## config.mk

```make
export PLATFORM = ihp-sg13g2
export DESIGN_NAME = tpg_multi
export DESIGN_NICKNAME = d
export VERILOG_FILES = /design/src/rtl/tpg_pkg.sv /design/src/rtl/tpg_timing.sv /design/src/rtl/tpg_multi.sv
export SDC_FILE = /design/constraint.sdc
export NUM_CORES = 1
export LEC_CHECK = 0
export BUFFER_PORTS_ARGS = -buffer_cell sg13g2_buf_2
export CORE_ASPECT_RATIO = 0.7
export CORE_MARGIN = 18
export CORE_UTILIZATION = 45
export DETAILED_ROUTE_END_ITERATION = 6
export PLACE_DENSITY = 0.7
export RECOVER_POWER = 25
export SYNTH_ARGS = -nofsm -noshare
export SYNTH_HDL_FRONTEND = slang
export SYNTH_HIERARCHICAL = 1
export SYNTH_SLANG_ARGS = --single-unit
```

## constraint.sdc

```tcl
create_clock -name clk -period 2.7 [get_ports clk]
set_input_delay 0.135 -clock clk [delete_from_list [all_inputs] [get_ports clk]]
set_output_delay 0.135 -clock clk [all_outputs]
set_load 0.01 [all_outputs]
```

## src/rtl/tpg_pkg.sv

```systemverilog
// Shared types and constants for the multi-pattern video test pattern generator.
package tpg_pkg;

    typedef enum logic [1:0] {
        MODE_RAMP  = 2'd0,
        MODE_BARS  = 2'd1,
        MODE_CHECK = 2'd2,
        MODE_SOLID = 2'd3
    } mode_e;

    typedef enum logic [1:0] {
        ST_IDLE  = 2'd0,
        ST_RUN   = 2'd1,
        ST_DRAIN = 2'd2
    } state_e;

    // {R,G,B} on/off per bar index: the index is inverted, so bar 0 is white and bar 7 black.
    localparam logic [7:0][2:0] BAR_TABLE = {3'd0, 3'd1, 3'd2, 3'd3, 3'd4, 3'd5, 3'd6, 3'd7};

    function automatic logic [2:0] bar_sat_inc(input logic [2:0] b);
        return (b == 3'd7) ? 3'd7 : b + 3'd1;
    endfunction

endpackage

```

## src/rtl/tpg_timing.sv

```systemverilog
// Run/drain/idle control, raster counters, raw sync and active-area decode, frame counter.
module tpg_timing
    import tpg_pkg::*;
#(
    parameter int H_BITS  = 12,
    parameter int V_BITS  = 12,
    parameter int FC_BITS = 16
)(
    input  logic              clk_i,
    input  logic              rst_n_i,
    input  logic              en_i,
    input  logic [H_BITS-1:0] ths_start_i,
    input  logic [H_BITS-1:0] ths_end_i,
    input  logic [H_BITS-1:0] thact_start_i,
    input  logic [H_BITS-1:0] thact_end_i,
    input  logic [H_BITS-1:0] th_end_i,
    input  logic [V_BITS-1:0] tvs_start_i,
    input  logic [V_BITS-1:0] tvs_end_i,
    input  logic [V_BITS-1:0] tvact_start_i,
    input  logic [V_BITS-1:0] tvact_end_i,
    input  logic [V_BITS-1:0] tv_end_i,
    output logic              run_o,
    output logic              start_o,
    output logic              hs_raw_o,
    output logic              vs_raw_o,
    output logic              de_o,
    output logic              sof_o,
    output logic              eol_o,
    output logic [H_BITS-1:0] x_o,
    output logic [V_BITS-1:0] y_o,
    output logic [FC_BITS-1:0] frame_cnt_o
);

    state_e             state_q;
    logic [H_BITS-1:0]  x_q;
    logic [V_BITS-1:0]  y_q;
    logic [FC_BITS-1:0] fc_q;
    logic               line_end_s;
    logic               frame_end_s;

    assign line_end_s  = (x_q == th_end_i - H_BITS'(1));
    assign frame_end_s = line_end_s && (y_q == tv_end_i - V_BITS'(1));

    // Mode FSM and raster counters; a stop request only takes effect at the frame boundary.
    always_ff @(posedge clk_i) begin
        if (!rst_n_i) begin
            state_q <= ST_IDLE;
            x_q     <= {H_BITS{1'b0}};
            y_q     <= {V_BITS{1'b0}};
            fc_q    <= {FC_BITS{1'b0}};
        end else begin
            case (state_q)
                ST_IDLE: begin
                    x_q <= {H_BITS{1'b0}};
                    y_q <= {V_BITS{1'b0}};
                    if (en_i) begin
                        state_q <= ST_RUN;
                    end
                end
                ST_RUN, ST_DRAIN: begin
                    if (line_end_s) begin
                        x_q <= {H_BITS{1'b0}};
                        if (frame_end_s) begin
                            y_q  <= {V_BITS{1'b0}};
                            fc_q <= fc_q + FC_BITS'(1);
                        end else begin
                            y_q <= y_q + V_BITS'(1);
                        end
                    end else begin
                        x_q <= x_q + H_BITS'(1);
                    end
                    if (frame_end_s) begin
                        state_q <= en_i ? ST_RUN : ST_IDLE;
                    end else if (!en_i) begin
                        state_q <= ST_DRAIN;
                    end
                end
                default: begin
                    state_q <= ST_IDLE;
                    x_q     <= {H_BITS{1'b0}};
                    y_q     <= {V_BITS{1'b0}};
                end
            endcase
        end
    end

    assign run_o       = (state_q != ST_IDLE);
    assign start_o     = (state_q == ST_IDLE) && en_i;
    assign x_o         = x_q;
    assign y_o         = y_q;
    assign frame_cnt_o = fc_q;
    assign hs_raw_o    = run_o && (x_q >= ths_start_i) && (x_q < ths_end_i);
    assign vs_raw_o    = run_o && (y_q >= tvs_start_i) && (y_q < tvs_end_i);
    assign de_o        = run_o && (x_q >= thact_start_i) && (x_q < thact_end_i)
                               && (y_q >= tvact_start_i) && (y_q < tvact_end_i);
    assign sof_o       = de_o && (x_q == thact_start_i) && (y_q == tvact_start_i);
    assign eol_o       = de_o && (x_q == thact_end_i - H_BITS'(1));

endmodule

```

## src/rtl/tpg_multi.sv

```systemverilog
// Test pattern generator top: pattern selection, per-frame settings capture and output registers.
module tpg_multi
    import tpg_pkg::*;
#(
    parameter int PW       = 8,
    parameter int H_BITS   = 12,
    parameter int V_BITS   = 12,
    parameter int CHK_LOG2 = 3,
    parameter int FC_BITS  = 16
)(
    input  logic                clk,
    input  logic                rst_n,
    input  logic                en,
    input  logic [1:0]          mode,
    input  logic                hs_pol,
    input  logic                vs_pol,
    input  logic [3*PW-1:0]     solid_rgb,
    input  logic [H_BITS-1:0]   tBAR_W,
    input  logic [H_BITS-1:0]   tHS_START,
    input  logic [H_BITS-1:0]   tHS_END,
    input  logic [H_BITS-1:0]   tHACT_START,
    input  logic [H_BITS-1:0]   tHACT_END,
    input  logic [H_BITS-1:0]   tH_END,
    input  logic [V_BITS-1:0]   tVS_START,
    input  logic [V_BITS-1:0]   tVS_END,
    input  logic [V_BITS-1:0]   tVACT_START,
    input  logic [V_BITS-1:0]   tVACT_END,
    input  logic [V_BITS-1:0]   tV_END,
    output logic                hs_q,
    output logic                vs_q,
    output logic                vld_q,
    output logic                sof_q,
    output logic                eol_q,
    output logic [3*PW-1:0]     rgb_q,
    output logic [FC_BITS-1:0]  frame_cnt_q
);

    logic              run_s, start_s, hs_raw_s, vs_raw_s, de_s, sof_s, eol_s, take_cfg_s;
    logic [H_BITS-1:0] x_s;
    logic [V_BITS-1:0] y_s;
    mode_e             mode_q, mode_s;
    logic              hs_pol_q, vs_pol_q, hs_pol_s, vs_pol_s;
    logic [3*PW-1:0]   solid_q, solid_s, pix_s;
    logic [H_BITS-1:0] bar_w_q, bar_w_s, cnt_q, cnt_cur_s, cnt_d;
    logic [2:0]        bar_q, bar_cur_s, bar_d, bar_rgb_s;
    logic [PW-1:0]     ramp_s;
    logic              chk_s;

    tpg_timing #(.H_BITS(H_BITS), .V_BITS(V_BITS), .FC_BITS(FC_BITS)) u_timing (
        .clk_i(clk), .rst_n_i(rst_n), .en_i(en),
        .ths_start_i(tHS_START), .ths_end_i(tHS_END),
        .thact_start_i(tHACT_START), .thact_end_i(tHACT_END), .th_end_i(tH_END),
        .tvs_start_i(tVS_START), .tvs_end_i(tVS_END),
        .tvact_start_i(tVACT_START), .tvact_end_i(tVACT_END), .tv_end_i(tV_END),
        .run_o(run_s), .start_o(start_s), .hs_raw_o(hs_raw_s), .vs_raw_o(vs_raw_s),
        .de_o(de_s), .sof_o(sof_s), .eol_o(eol_s), .x_o(x_s), .y_o(y_s),
        .frame_cnt_o(frame_cnt_q)
    );

    // Live inputs steer the origin cycle itself so the whole frame, pixel (0,0) included, sees one setting.
    assign take_cfg_s = start_s || (run_s && (x_s == {H_BITS{1'b0}}) && (y_s == {V_BITS{1'b0}}));
    assign mode_s     = take_cfg_s ? mode_e'(mode) : mode_q;
    assign hs_pol_s   = take_cfg_s ? hs_pol : hs_pol_q;
    assign vs_pol_s   = take_cfg_s ? vs_pol : vs_pol_q;
    assign solid_s    = take_cfg_s ? solid_rgb : solid_q;
    assign bar_w_s    = take_cfg_s ? tBAR_W : bar_w_q;

    assign ramp_s    = PW'(x_s - tHACT_START) + PW'(y_s - tVACT_START);
    assign chk_s     = 1'((x_s - tHACT_START) >> CHK_LOG2) ^ 1'((y_s - tVACT_START) >> CHK_LOG2);
    assign bar_rgb_s = BAR_TABLE[bar_cur_s];

    // Bar tracking: restart at the first active pixel of each line, advance every bar_w pixels.
    always_comb begin
        if (x_s == tHACT_START) begin
            bar_cur_s = 3'd0;
            cnt_cur_s = {H_BITS{1'b0}};
        end else begin
            bar_cur_s = bar_q;
            cnt_cur_s = cnt_q;
        end
        if (cnt_cur_s + H_BITS'(1) == bar_w_s) begin
            cnt_d = {H_BITS{1'b0}};
            bar_d = bar_sat_inc(bar_cur_s);
        end else begin
            cnt_d = cnt_cur_s + H_BITS'(1);
            bar_d = bar_cur_s;
        end
    end

    // Pattern multiplexer.
    always_comb begin
        pix_s = {(3*PW){1'b0}};
        case (mode_s)
            MODE_RAMP:  pix_s = {3{ramp_s}};
            MODE_BARS:  pix_s = {{PW{bar_rgb_s[2]}}, {PW{bar_rgb_s[1]}}, {PW{bar_rgb_s[0]}}};
            MODE_CHECK: pix_s = {(3*PW){chk_s}};
            MODE_SOLID: pix_s = solid_s;
            default:    pix_s = {(3*PW){1'b0}};
        endcase
    end

    // Per-frame settings capture and bar tracker state.
    always_ff @(posedge clk) begin
        if (!rst_n) begin
            mode_q   <= MODE_RAMP;
            hs_pol_q <= 1'b1;
            vs_pol_q <= 1'b1;
            solid_q  <= {(3*PW){1'b0}};
            bar_w_q  <= H_BITS'(1);
            bar_q    <= 3'd0;
            cnt_q    <= {H_BITS{1'b0}};
        end else begin
            mode_q   <= mode_s;
            hs_pol_q <= hs_pol_s;
            vs_pol_q <= vs_pol_s;
            solid_q  <= solid_s;
            bar_w_q  <= bar_w_s;
            if (de_s) begin
                bar_q <= bar_d;
                cnt_q <= cnt_d;
            end
        end
    end

    // Output register stage; idle and blanking force data low and syncs to their inactive level.
    always_ff @(posedge clk) begin
        if (!rst_n) begin
            hs_q  <= 1'b0;
            vs_q  <= 1'b0;
            vld_q <= 1'b0;
            sof_q <= 1'b0;
            eol_q <= 1'b0;
            rgb_q <= {(3*PW){1'b0}};
        end else begin
            hs_q  <= ~(hs_raw_s ^ hs_pol_s);
            vs_q  <= ~(vs_raw_s ^ vs_pol_s);
            vld_q <= de_s;
            sof_q <= sof_s;
            eol_q <= eol_s;
            rgb_q <= de_s ? pix_s : {(3*PW){1'b0}};
        end
    end

endmodule

```

After elaboration in Yosys (flattened, before gate mapping). Memories as Yosys holds them, arrays and structs flattened. Index checks and enable logic that the tools add are counted.

$add $sub $neg: 11. Magnitude comparators: 9. Bitwise gates (word level): 7. Reduce and logical (&&, ||, !) cells: 27. Muxes and demuxes: 18. Equal/unequal tests: 14.

Operators with widths (count): 24-bit case mux with 4 select lines (1); 12-bit == test (6); 12-bit greater-or-equal comparator (4); 12-bit less-than comparator (4); 12-bit two-way mux (4); 12-bit by 1-bit adder with 12-bit output, second input constant (3); 12-bit by 1-bit subtractor with 12-bit output, second input constant (3); 12-bit logical NOT (2); 24-bit two-way mux (1); 16-bit by 1-bit adder with 16-bit output, second input constant (1); 8-bit subtractor (2); 1-bit logical AND (15); 3-bit two-way mux (4); 8-bit adder (1); 2-bit two-way mux (4); 2-bit == test, second input constant (3); 2-bit AND reduction (3); 2-bit by 1-bit == test with 1-bit output, second input constant (2); 2-bit logical NOT (2); 3-bit by 4-bit less-than comparator with 1-bit output, second input constant (1); 1-bit inverter (4); 2-bit case mux with 2 select lines (1); 3-bit by 1-bit adder with 3-bit output, second input constant (1); 3-bit == test, second input constant (1); other kinds (9) (13).

Memories kept: 1. ROM bits: 24. Word-level logic and storage cells: 104. Register bits after elaboration: 126. Bits of input ports: 163.

Memories: (name not given) (words 8, width 3, rd ports 1, clocked after memory_dff 0, wr ports 0, line tpg_multi.sv:70) `assign bar_rgb_s = BAR_TABLE[bar_cur_s];`.

Longest topological paths before layout. Gate-level depths: netlist of the first run.

Depth after elaboration: 7. Gate-level depth with buffers: 17. Mapped depth without buffers: 14.

Hierarchy. The synthesis of the first run kept the hierarchy.

Modules (own cells, without submodules): tpg_multi (times used 1, cells each 661, area each 10227.5 µm², sequential area each 4115.1 µm²); tpg_timing (times used 1, cells each 710, area each 8461.8 µm², sequential area each 2057.5 µm²).

Least setup slack after synthesis of the first run. No wires, ideal clock.

Kind: flip-flop to flip-flop. From: register u_timing.y_q[1], in the netlist u_timing/y_o[1]. To: register cnt_q[10]. Setup time: 0.123 ns. Slack: 0.638 ns. Clock period less this slack: 2.062 ns. Arrival: 1.939 ns. Cell stages (with the launch flop): 16. Required time: 2.577 ns. Cells stage by stage: dfrbpq_1 nor4_1 nand4_1 o21ai_1 buf_4 buf_8 nand3_1 a221oi_1 o21ai_1 a21o_1 a221oi_1 a221oi_1 buf_4 buf_16 a21oi_2 o21ai_1.

Word-level cells in the longest chain between the ends: 6. Elaborated cells on any way between the ends: 10. Those cells by class: order compare: 2; eq/ne: 1; mux: 2; reduce/logical: 5.

Ends and longest elaborated chain: start, declared (line tpg_timing.sv:36) `logic [V_BITS-1:0] y_q;`; start signal, assigned (line tpg_timing.sv:49) `y_q <= {V_BITS{1'b0}};`; start signal, assigned (line tpg_timing.sv:55) `y_q <= {V_BITS{1'b0}};`; start signal, assigned (line tpg_timing.sv:64) `y_q <= {V_BITS{1'b0}};`; 12-bit logical NOT (line tpg_multi.sv:61) `assign take_cfg_s = start_s || (run_s && (x_s == {H_BITS{1'b0}}) && (y_s == {V_BITS{1'b0}}));`; 1-bit logical AND (line tpg_multi.sv:61); 1-bit logical OR (line tpg_multi.sv:61); 12-bit two-way mux (line tpg_multi.sv:66) `assign bar_w_s = take_cfg_s ? tBAR_W : bar_w_q;`; 12-bit == test (line tpg_multi.sv:81) `if (cnt_cur_s + H_BITS'(1) == bar_w_s) begin`; 12-bit two-way mux (line tpg_multi.sv:81); end signal, assigned (line tpg_multi.sv:111) `cnt_q <= {H_BITS{1'b0}};`; end signal, assigned (line tpg_multi.sv:120) `cnt_q <= cnt_d;`; end, declared (line tpg_multi.sv:44) `logic [H_BITS-1:0] bar_w_q, bar_w_s, cnt_q, cnt_cur_s, cnt_d;`.

Several ways; a longest one is shown, not always the timed one. A chain may end at the register's enable or synchronous reset.

Worst setup path after layout of the first run.
From: register u_timing.y_q[5], in the netlist u_timing/y_o[5]. To: register cnt_q[4].

The elaborated chain is that of the path after synthesis.

==> metrics.cfg, run 1 <==
[status]
status = finished, violations left
violations = fanout limit

[critical_path]
r2r_setup_slack_ns = 0.13
slowest_stage = nand4_1
cp-end-kind = flip-flop
cp_data_arrival_time_ns = 2.82
start_kind = flip-flop
required_ns = 2.95
critPathMostFrequentCell = buf_2
critical_path_class = reg -> reg
slowest_delay_ns = 0.24
r2r-start = u_timing/y_o[5]
r2r.worst_path.cells = 17
rr_endpoint = cnt_q[4]
cp_cell_sequence = nor4_1, nand4_1, o21ai_1, buf_8, buf_8, buf_2, nand2_1, o21ai_1, nand4_1, a21o_1, a221oi_1, buf_2, a221oi_1, buf_2, buf_2, a21oi_1, o21ai_1
worstPathMaxFanout = 8

[drt]
drt_wl_total_um = 46700
drt_iter0_drc = 608
wl_metal4_um = 1140
dr_total_vias = 10600
viasPerCell = 5.94
wl_metal2_um = 22000
ant_nets = 0
wire_per_inst_um = 26.2
wl_metal3_um = 23600
drc = 0
drtPass1Iterations = 5

[global_routing]
grt_overflow = 0
grt_pass1_vias = 10900
grt_usage_pct = 10.5
grt_first_pass_wirelength_um = 71300
antenna_found_initial = 0
grt_max_degree = 17

[floorplanning]
ioPinCount = 208
die_x_um = 280
initial_core_util_pct = 46.3
fp.dieArea_sq_mm = 0.0577
rows = 44
taps = 0
die_y_um = 207
design.core.area_sq_mm = 0.0404

[sta]
finalHoldViolCount = 0
slew_violations = 0
fin_crit_sh_pct = 95.3
worstMarginPinSlew_ns = 0.493
drv_fanout = 1
period_needed_ns = 2.57
max_slew_margin_pct = 80.3
clock-skew-final_ns = 0.0104
finalSetupTns_ns = 0
whs_ns = 0.0234
final.setup.worst_slack_ns = 0.127
max_freq_ghz = 0.389
setup_viol = 0

[synth]
syn_area_sq_mm = 0.0187
ys_warn_count = 4
yosys.area_share.simple_pct = 29.6
syn_avg_cell_area_sq_um = 13.6
synth_cells = 1371
synth_comb_area_leader = simple AND/OR/NAND/NOR gates
synthMuxAreaShare_pct = 5.24
yosys.area_share.xor_xnor_pct = 9.48
ys_types = 38
ys_ff_latch = 126
synth-compound-area-share_pct = 15.9
ys_seq_area_share_pct = 33.0

[clock_tree]
clockBufferDepth = 3
clkSinkCount = 126
clockRootBuffer = buf_8
cts_max_level = 5
clk_pin_slew_ns = 0.02
clock_latency_ns = 0.37
numCtsBuffers = 49
tritoncts = done

[min_path]
holdPathEnd = hs_pol_q
min_from = hs_pol
holdPathStages = 3
holdCritPathClass = in -> reg

[cells_and_area]
stdcell_count = 1782
most-common-layout-cells = 172 x buf_2, 130 x buf_1, 126 x tiehi, 125 x dfrbpq_1, 124 x nor2_1
final_net_count = 1945
drive_gt1_share_pct = 13.7
fillers = 2331
final_core_util_pct = 56.9
regArea_sq_mm = 0.00617
area_delta_synth_final_pct = 23.0
n_antenna_cell = 0
mostFrequentLayoutCell = buf_2
final_cell_area_sq_mm = 0.0230
multi_input_area_sq_mm = 0.0113

[placement]
placedCellCount = 1723
dpl_cell_area_sq_mm = 0.0214
hpwl_um = 38600
pre_cts_ws_ns = 0.0615
io_buffer_count = 207
place_congestion = 0.550

[power]
vdd.ir_drop.worst_uv = 4960
pwr_density_cell_mw_per_mm2 = 250
p_leak_nw = 1200
power.total_mw = 5.75

[run]
max_cap_violations = 0

==> cell type report <==
type,count,share of cell area [%]
multi-input combinational,1077,49.0
timing repair buffer,307,11.3
tie,126,3.98
inverter,95,2.27
sequential,126,26.9
clock buffer,49,6.54
clock inverter,2,0.0474
==> cell families (layout without fill, tap and decap cells) <==
kind of cell / Yosys count / after routing
muxes: 54 / 54
DFF: 126 / 126
and+or+nand+nor: 610 / 610
other: 2 / 126
buffers and inverters: 166 / 453
AOI/OAI and AO/OA: 291 / 291
xor gates and xnor gates: 122 / 122
==> how the worst max path moves through the flow <==
stage | start | end | cells after the start | slack (ns)
floorplan | u_timing/y_o[1] | cnt_q[10] | 15 | 0.64
global placement | u_timing/y_o[4] | cnt_q[8] | 15 | 0.21
detailed placement | u_timing/state_q[1] | cnt_q[7] | 16 | 0.06
CTS | u_timing/state_q[1] | cnt_q[7] | 16 | 0.05
global route | u_timing/x_o[4] | cnt_q[5] | 17 | -0.003
finish | u_timing/y_o[5] | cnt_q[4] | 17 | 0.13
==> power breakdown <==
group	internal, mW	switching [mW]
clock	1.76	0.730
sequential	2.59	0.0167
combinational	0.294	0.357
==> synthesized netlist by cell type, drive strengths merged <==
master	count	area share (%)
nand2	92	3.6
or4	4	0.31
a21oi	101	4.9
and3	7	0.48
a221oi	37	2.9
xnor2	78	6.1
a21o	25	1.7
inv	95	2.8
tiehi	2	0.078
and4	5	0.39
nor2	125	4.9
nor3	36	1.9
nor2b	56	2.7
xor2	44	3.4
nand3	50	2.4
nand4	43	2.5
a22oi	23	1.3
o21ai	105	5.1
and2	72	3.5
or2	9	0.44
nand3b	11	0.75
buf	71	3.9
or3	4	0.28
nor4	29	2.2
nand2b	67	3.3
mux2	54	5.2
dfrbpq	126	33
==> registers in the layout, summed over array words and instances (netlist names) <==
signal and count:
mode_q 2, hs_pol_q 1, u_timing/x_o 12, bar_q 3, eol_q 1, rgb_q 24, solid_q 24, u_timing/state_q 2
u_timing/y_o 12, cnt_q 12, hs_q 1, sof_q 1, vs_pol_q 1, vld_q 1, vs_q 1, bar_w_q 12
u_timing/frame_cnt_o 16
==> per-layer routing <==
metal | vias to the layer above | share of wire [%] | global-route usage [%]
Metal1 | 5512 | - | -
Metal2 | 4830 | 47 | 22.9
Metal3 | 239 | 50 | 19.5
Metal4 | 8 | 2.4 | 0.0377
Metal5 | - | 0.13 | 0
==> critical path: cells and delay by family (launching register included) <==
| kind | cells | cell delay (ns) |
|---|---|---|
| compound gates | 7 | 0.85 |
| buf+inv | 6 | 0.71 |
| flops | 1 | 0.23 |
| simple gates | 4 | 0.66 |
==> what timing repair did <==
item / CTS / global route
hold buffers: 3 / 0
hold endpoints to repair: 4 / 0
setup endpoints to repair: 0 / 23
setup buffers: 0 / 5
resized for setup: 0 / 6
No activity file was read; power rests on OpenSTA's default activity.
==> run 2, diff against run 1 <==
--- a/config.mk
+++ b/config.mk
@@ -10,8 +10,9 @@
 export CORE_MARGIN = 18
 export CORE_UTILIZATION = 45
 export DETAILED_ROUTE_END_ITERATION = 6
-export PLACE_DENSITY = 0.7
+export PLACE_DENSITY = 0.66
 export RECOVER_POWER = 25
+export SLEW_MARGIN = 20
 export SYNTH_ARGS = -nofsm -noshare
 export SYNTH_HDL_FRONTEND = slang
 export SYNTH_HIERARCHICAL = 1
==> metrics.cfg, run 2 (synthesis results as in run 1) <==
[clock_tree]
clockBufferDepth = 3  ; unchanged
clk_pin_slew_ns = 0.02  ; about the same
cts_max_level = 5  ; unchanged
numCtsBuffers = 49  ; unchanged
clockRootBuffer = buf_8
tritoncts = done
clkSinkCount = 126  ; unchanged
clock_latency_ns = 0.36  ; about the same

[floorplanning]
design.core.area_sq_mm = 0.0404  ; unchanged
fp.dieArea_sq_mm = 0.0577  ; unchanged
ioPinCount = 208  ; unchanged
initial_core_util_pct = 46.3  ; unchanged
die_y_um = 207  ; unchanged
taps = 0  ; unchanged
rows = 44  ; unchanged
die_x_um = 280  ; unchanged

[global_routing]
antenna_found_initial = 0  ; unchanged
grt_usage_pct = 10.6  ; +0.052 points
grt_overflow = 0  ; unchanged
grt_pass1_vias = 10800  ; -0.95%
grt_max_degree = 17  ; unchanged
grt_first_pass_wirelength_um = 72100  ; +1.1%

[sta]
drv_fanout = 1  ; unchanged
final.setup.worst_slack_ns = 0.113  ; -0.0136 ns
clock-skew-final_ns = 0.00968  ; -0.000710 ns
slew_violations = 0  ; unchanged
period_needed_ns = 2.59  ; +0.0136 ns
finalHoldViolCount = 0  ; unchanged
fin_crit_sh_pct = 95.8  ; +0.50 points
max_freq_ghz = 0.387  ; -0.52%
max_slew_margin_pct = 82.0  ; +1.6 points
worstMarginPinSlew_ns = 0.452  ; -0.0404 ns
finalSetupTns_ns = 0  ; unchanged
whs_ns = 0.0210  ; -0.00236 ns
setup_viol = 0  ; unchanged

[cells_and_area]
drive_gt1_share_pct = 14.0  ; +0.21 points
n_antenna_cell = 0  ; unchanged
mostFrequentLayoutCell = buf_2
area_delta_synth_final_pct = 23.1
multi_input_area_sq_mm = 0.0113  ; about the same
final_net_count = 1947  ; +0.10%
regArea_sq_mm = 0.00618  ; about the same
final_core_util_pct = 57.0  ; +0.067 points
most-common-layout-cells = 175 x buf_2, 129 x buf_1, 126 x tiehi, 124 x nor2_1, 124 x dfrbpq_1
fillers = 2402  ; +3.0%

[drt]
viasPerCell = 5.84  ; -1.6%
drt_iter0_drc = 562  ; -7.6%
drt_wl_total_um = 46800  ; +0.20%
dr_total_vias = 10400  ; -1.5%
drtPass1Iterations = 5  ; unchanged
wire_per_inst_um = 26.3  ; about the same
ant_nets = 0  ; unchanged
drc = 0  ; unchanged

[critical_path]
rr_endpoint = cnt_q[7]
cp_cell_sequence = nor2_2, inv_1, nand4_1, o21ai_1, buf_8, buf_2, mux2_1, xor2_1, nand3_1, a21o_1, a221oi_1, buf_2, a221oi_1, buf_2, nand4_1, o21ai_1
cp-end-kind = flip-flop
start_kind = flip-flop
critical_path_class = reg -> reg
cp_data_arrival_time_ns = 2.82  ; about the same
slowest_delay_ns = 0.26  ; +0.02 ns
r2r-start = u_timing/state_q[1]
slowest_stage = o21ai_1
r2r_setup_slack_ns = 0.11  ; about the same
r2r.worst_path.cells = 16  ; -1
worstPathMaxFanout = 8  ; unchanged
critPathMostFrequentCell = buf_2
required_ns = 2.93  ; -0.02 ns

[placement]
io_buffer_count = 207  ; unchanged
place_congestion = 0.552  ; +0.35%
hpwl_um = 38600  ; about the same
pre_cts_ws_ns = 0.0689  ; +0.00735 ns

[run]
max_cap_violations = 0  ; unchanged

[min_path]
holdPathStages = 3  ; unchanged
holdPathEnd = vs_pol_q
min_from = vs_pol
holdCritPathClass = in -> reg

[power]
power.total_mw = 5.75  ; about the same
p_leak_nw = 1190  ; -1.1%
vdd.ir_drop.worst_uv = 7360  ; +48%
pwr_density_cell_mw_per_mm2 = 250  ; about the same

[status]
status = finished, violations left
violations = fanout limit

-- run 2: changes by cell type in the layout (fill, tap and decap cells not counted), sizes merged --
cell / previous run / this run
buf: 353 / 356
dlygate4sd3: 3 / 2
-- run 2: how the worst max path moves through the flow --
stage	startpoint	to	slack, ns	cells past startpoint
4_1_cts	u_timing/y_o[4]	rgb_q[13]	0.06	13
3_5_place_dp	u_timing/y_o[4]	rgb_q[10]	0.07	13
3_3_place_gp	u_timing/y_o[4]	bar_q[2]	0.21	14
2_1_floorplan	u_timing/y_o[1]	cnt_q[10]	0.64	15
6_report	u_timing/state_q[1]	cnt_q[7]	0.11	16
5_1_grt	u_timing/state_q[1]	cnt_q[7]	-0.003	15
-- run 2: stage by stage --
stage | cells | cell area [sq um]
after detailed placement | 1726 | 21500
after global placement | 1726 | 21500
after floorplan | 1495 | 19600
after CTS | 1779 | 23000
after global routing | 1784 | 23000
final | 1784 | 23000
-- run 2: what timing repair did --
| action | CTS | global route |
|---|---|---|
| setup endpoints to repair | 0 | 31 |
| resized for setup | 0 | 7 |
| setup buffers | 0 | 5 |
| hold buffers | 2 | 0 |
| hold endpoints to repair | 3 | 0 |
-- run 2: final cells by class --
cell class	instances	share of cell area, %
Sequential cell	126	26.8
Timing Repair Buffer	309	11.4
Clock inverter	2	0.0473
Clock buffer	49	6.54
Multi-Input combinational cell	1077	48.9
Tie cell	126	3.97
Inverter	95	2.25
-- run 2: per-layer routing --
metal / vias to the layer above / share of wire [%] / GRT usage, % / wire length (um)
Metal1: 5516 / - / - / -
Metal2: 4674 / 49 / 24.3 / 23100
Metal3: 234 / 48 / 18.6 / 22600
Metal4: 2 / 2.4 / 0.0528 / 1150
Metal5: - / 0.015 / 0 / 7
-- run 2: where the power goes --
group	total (mW)	internal, mW	switching (mW)
sequential	2.61	2.59	0.0169
clock	2.48	1.75	0.723
combinational	0.661	0.298	0.362
total	5.75	4.65	1.10
-- run 2: critical path, delay by kind of cell, from the launching register on --
family                 cells  cell delay, ns
XOR/XNOR                   1            0.12
buffers and inverters      5            0.66
AND/OR/NAND/NOR            4            0.55
AO/OA/AOI/OAI              5            0.70
flip-flops                 1            0.22
multiplexers               1            0.21
==> run 3, diff against run 2 <==
--- a/config.mk
+++ b/config.mk
@@ -10,6 +10,7 @@
 export CORE_MARGIN = 18
 export CORE_UTILIZATION = 45
 export DETAILED_ROUTE_END_ITERATION = 6
+export GPL_TIMING_DRIVEN = 0
 export PLACE_DENSITY = 0.66
 export RECOVER_POWER = 25
 export SLEW_MARGIN = 20
==> metrics.cfg, run 3 (synthesis results as in run 1) <==
[status]
status = finished, violations left
violations = fanout limit

[clock_tree]
clock_latency_ns = 0.37  ; about the same
numCtsBuffers = 49  ; unchanged
clk_pin_slew_ns = 0.03  ; about the same
tritoncts = done
cts_max_level = 5  ; unchanged
clockBufferDepth = 3  ; unchanged
clkSinkCount = 126  ; unchanged
clockRootBuffer = buf_8

[critical_path]
cp_cell_sequence = buf_8, nor4_2, nand4_1, o21ai_1, buf_4, buf_16, buf_1, mux2_1, xnor2_1, nand4_1, a21o_1, a221oi_1, buf_2, buf_1, buf_2, nand3_1, buf_1, o21ai_1, a221oi_1
cp-end-kind = flip-flop
r2r-start = u_timing/y_o[3]
r2r.worst_path.cells = 19  ; +3
slowest_delay_ns = 0.21  ; -0.05 ns
start_kind = flip-flop
cp_num_buf_inv = 8  ; +3
slowest_stage = nand4_1
cp_top_family = buffers and inverters
startpoint = u_timing/y_o[3]
required_ns = 2.92  ; about the same
worstPathMaxFanout = 8  ; unchanged
critPathMostFrequentCell = buf_1
cp_data_arrival_time_ns = 2.89  ; +0.07 ns
critical_path_class = reg -> reg
path_depth = 19  ; +3

[placement]
place_congestion = 0.543  ; -1.6%
io_buffer_count = 207  ; unchanged
hpwl_um = 39900  ; +3.2%
placedCellCount = 1742  ; +0.93%
pre_cts_ws_ns = -0.975  ; -1.04 ns

[power]
vdd.ir_drop.worst_uv = 4290  ; -42%
p_leak_nw = 1160  ; -2.0%
pwr_density_cell_mw_per_mm2 = 246  ; -1.6%

[sta]
fin_crit_sh_pct = 99.0  ; +3.2 points
period_needed_ns = 2.67  ; +0.0858 ns
final.setup.worst_slack_ns = 0.0276  ; -0.0858 ns
drv_fanout = 1  ; unchanged
max_slew_margin_pct = 81.6  ; -0.34 points
worstMarginPinSlew_ns = 0.461  ; +0.00842 ns
max_freq_ghz = 0.374  ; -3.2%
finalHoldViolCount = 0  ; unchanged
whs_ns = 0.0555  ; +0.0345 ns
rsz0062_at_grt = yes
slew_violations = 0  ; unchanged
setup_viol = 0  ; unchanged
clock-skew-final_ns = 0.00991  ; +0.000232 ns

[min_path]
holdCritPathClass = in -> reg
holdPathStages = 3  ; unchanged
min_from = solid_rgb[9]

[run]
max_cap_violations = 0  ; unchanged

[global_routing]
antenna_found_initial = 0  ; unchanged
grt_usage_pct = 11.0  ; +0.42 points
grt_max_degree = 17  ; unchanged
grt_pass1_vias = 11000  ; +1.8%
grt_overflow = 0  ; unchanged
grt_first_pass_wirelength_um = 74100  ; +2.8%

[drt]
drt_wl_total_um = 49200  ; +5.1%
wire_per_inst_um = 26.9  ; +2.6%
drt_iter0_drc = 555  ; -1.2%
dr_total_vias = 10700  ; +2.6%
viasPerCell = 5.85  ; +0.13%
drtPass1Iterations = 5  ; unchanged
drc = 0  ; unchanged
ant_nets = 0  ; unchanged

[cells_and_area]
area_delta_synth_final_pct = 27.2
final_net_count = 1991  ; +2.3%
most-common-layout-cells = 183 x buf_2, 144 x buf_1, 126 x tiehi, 124 x nor2_1, 122 x dfrbpq_1
stdcell_count = 1828  ; +2.5%
mostFrequentLayoutCell = buf_2
drive_gt1_share_pct = 15.8  ; +1.9 points
n_antenna_cell = 0  ; unchanged
final_core_util_pct = 58.9  ; +1.9 points

[floorplanning]
initial_core_util_pct = 46.3  ; unchanged
taps = 0  ; unchanged
ioPinCount = 208  ; unchanged
design.core.area_sq_mm = 0.0404  ; unchanged
rows = 44  ; unchanged
die_x_um = 280  ; unchanged
fp.dieArea_sq_mm = 0.0577  ; unchanged
die_y_um = 207  ; unchanged

[run 3: cell count changes in the layout (fill, tap and decap cells not counted), sizes merged]
cell,change
dlygate4sd3,+2
buf,+42
[run 3: area by class of cell]
cell class | count | area, sq um
clock buffers | 49 | 1500
tie cells | 126 | 914
flip-flops and latches | 126 | 6180
fillers | 2314 | 16600
multi-input cells | 1077 | 11300
clock inverters | 2 | 10.9
plain buffers | 71 | 751
repair buffers | 282 | 2590
inverters | 95 | 530
[run 3: final timing paths]
kind / endpoint / slack (ns)
max: bar_q[1] / 0.03
min: solid_q[9] / 0.06
max reg2reg: bar_q[1] / 0.03
min reg2reg: u_timing/frame_cnt_o[15] / 0.33
[run 3: power breakdown]
part,switching [mW],internal (mW)
Clock,0.754,1.76
Combinational,0.380,0.342
Sequential,0.0156,2.59
Total,1.15,4.69
[run 3: timing repair]
action / CTS / global route
hold buffers: 4 / 0
resized for setup: 19 / 25
endpoints found under the hold margin: 5 / 0
pin swaps: 10 / 22
setup endpoints to repair: 73 / 38
setup buffers: 7 / 24
[run 3: per-layer routing]
metal | up-vias | wire [um] | global-route usage (%)
Metal1 | 5606 | - | -
Metal2 | 4817 | 23400 | 23.9
Metal3 | 260 | 24600 | 20.4
Metal4 | 14 | 1160 | 0.0453
Metal5 | - | 133 | 0
[run 3: worst register-to-register path, stage by stage, from the launching register on]
cell	delay, ns
dfrbpq_2	0.19
buf_8	0.07
nor4_2	0.16
nand4_1	0.21
o21ai_1	0.19
buf_4	0.16
buf_16	0.08
buf_1	0.08
mux2_1	0.18
xnor2_1	0.09
nand4_1	0.14
a21o_1	0.15
a221oi_1	0.15
buf_2	0.12
buf_1	0.08
buf_2	0.10
nand3_1	0.10
buf_1	0.09
o21ai_1	0.09
a221oi_1	0.10
[run 3: per-stage QoR]
step / power [mW] / instance area [sq um] / TNS [ns]
3_3_place_gp: 3.27 / 21500 / -0.0321
5_1_grt: 6.03 / 23800 / -0.988
4_1_cts: 5.83 / 23500 / 0
6_report: 5.84 / 23800 / 0
2_1_floorplan: 3.05 / 19600 / 0
3_5_place_dp: 3.29 / 21800 / -19.18
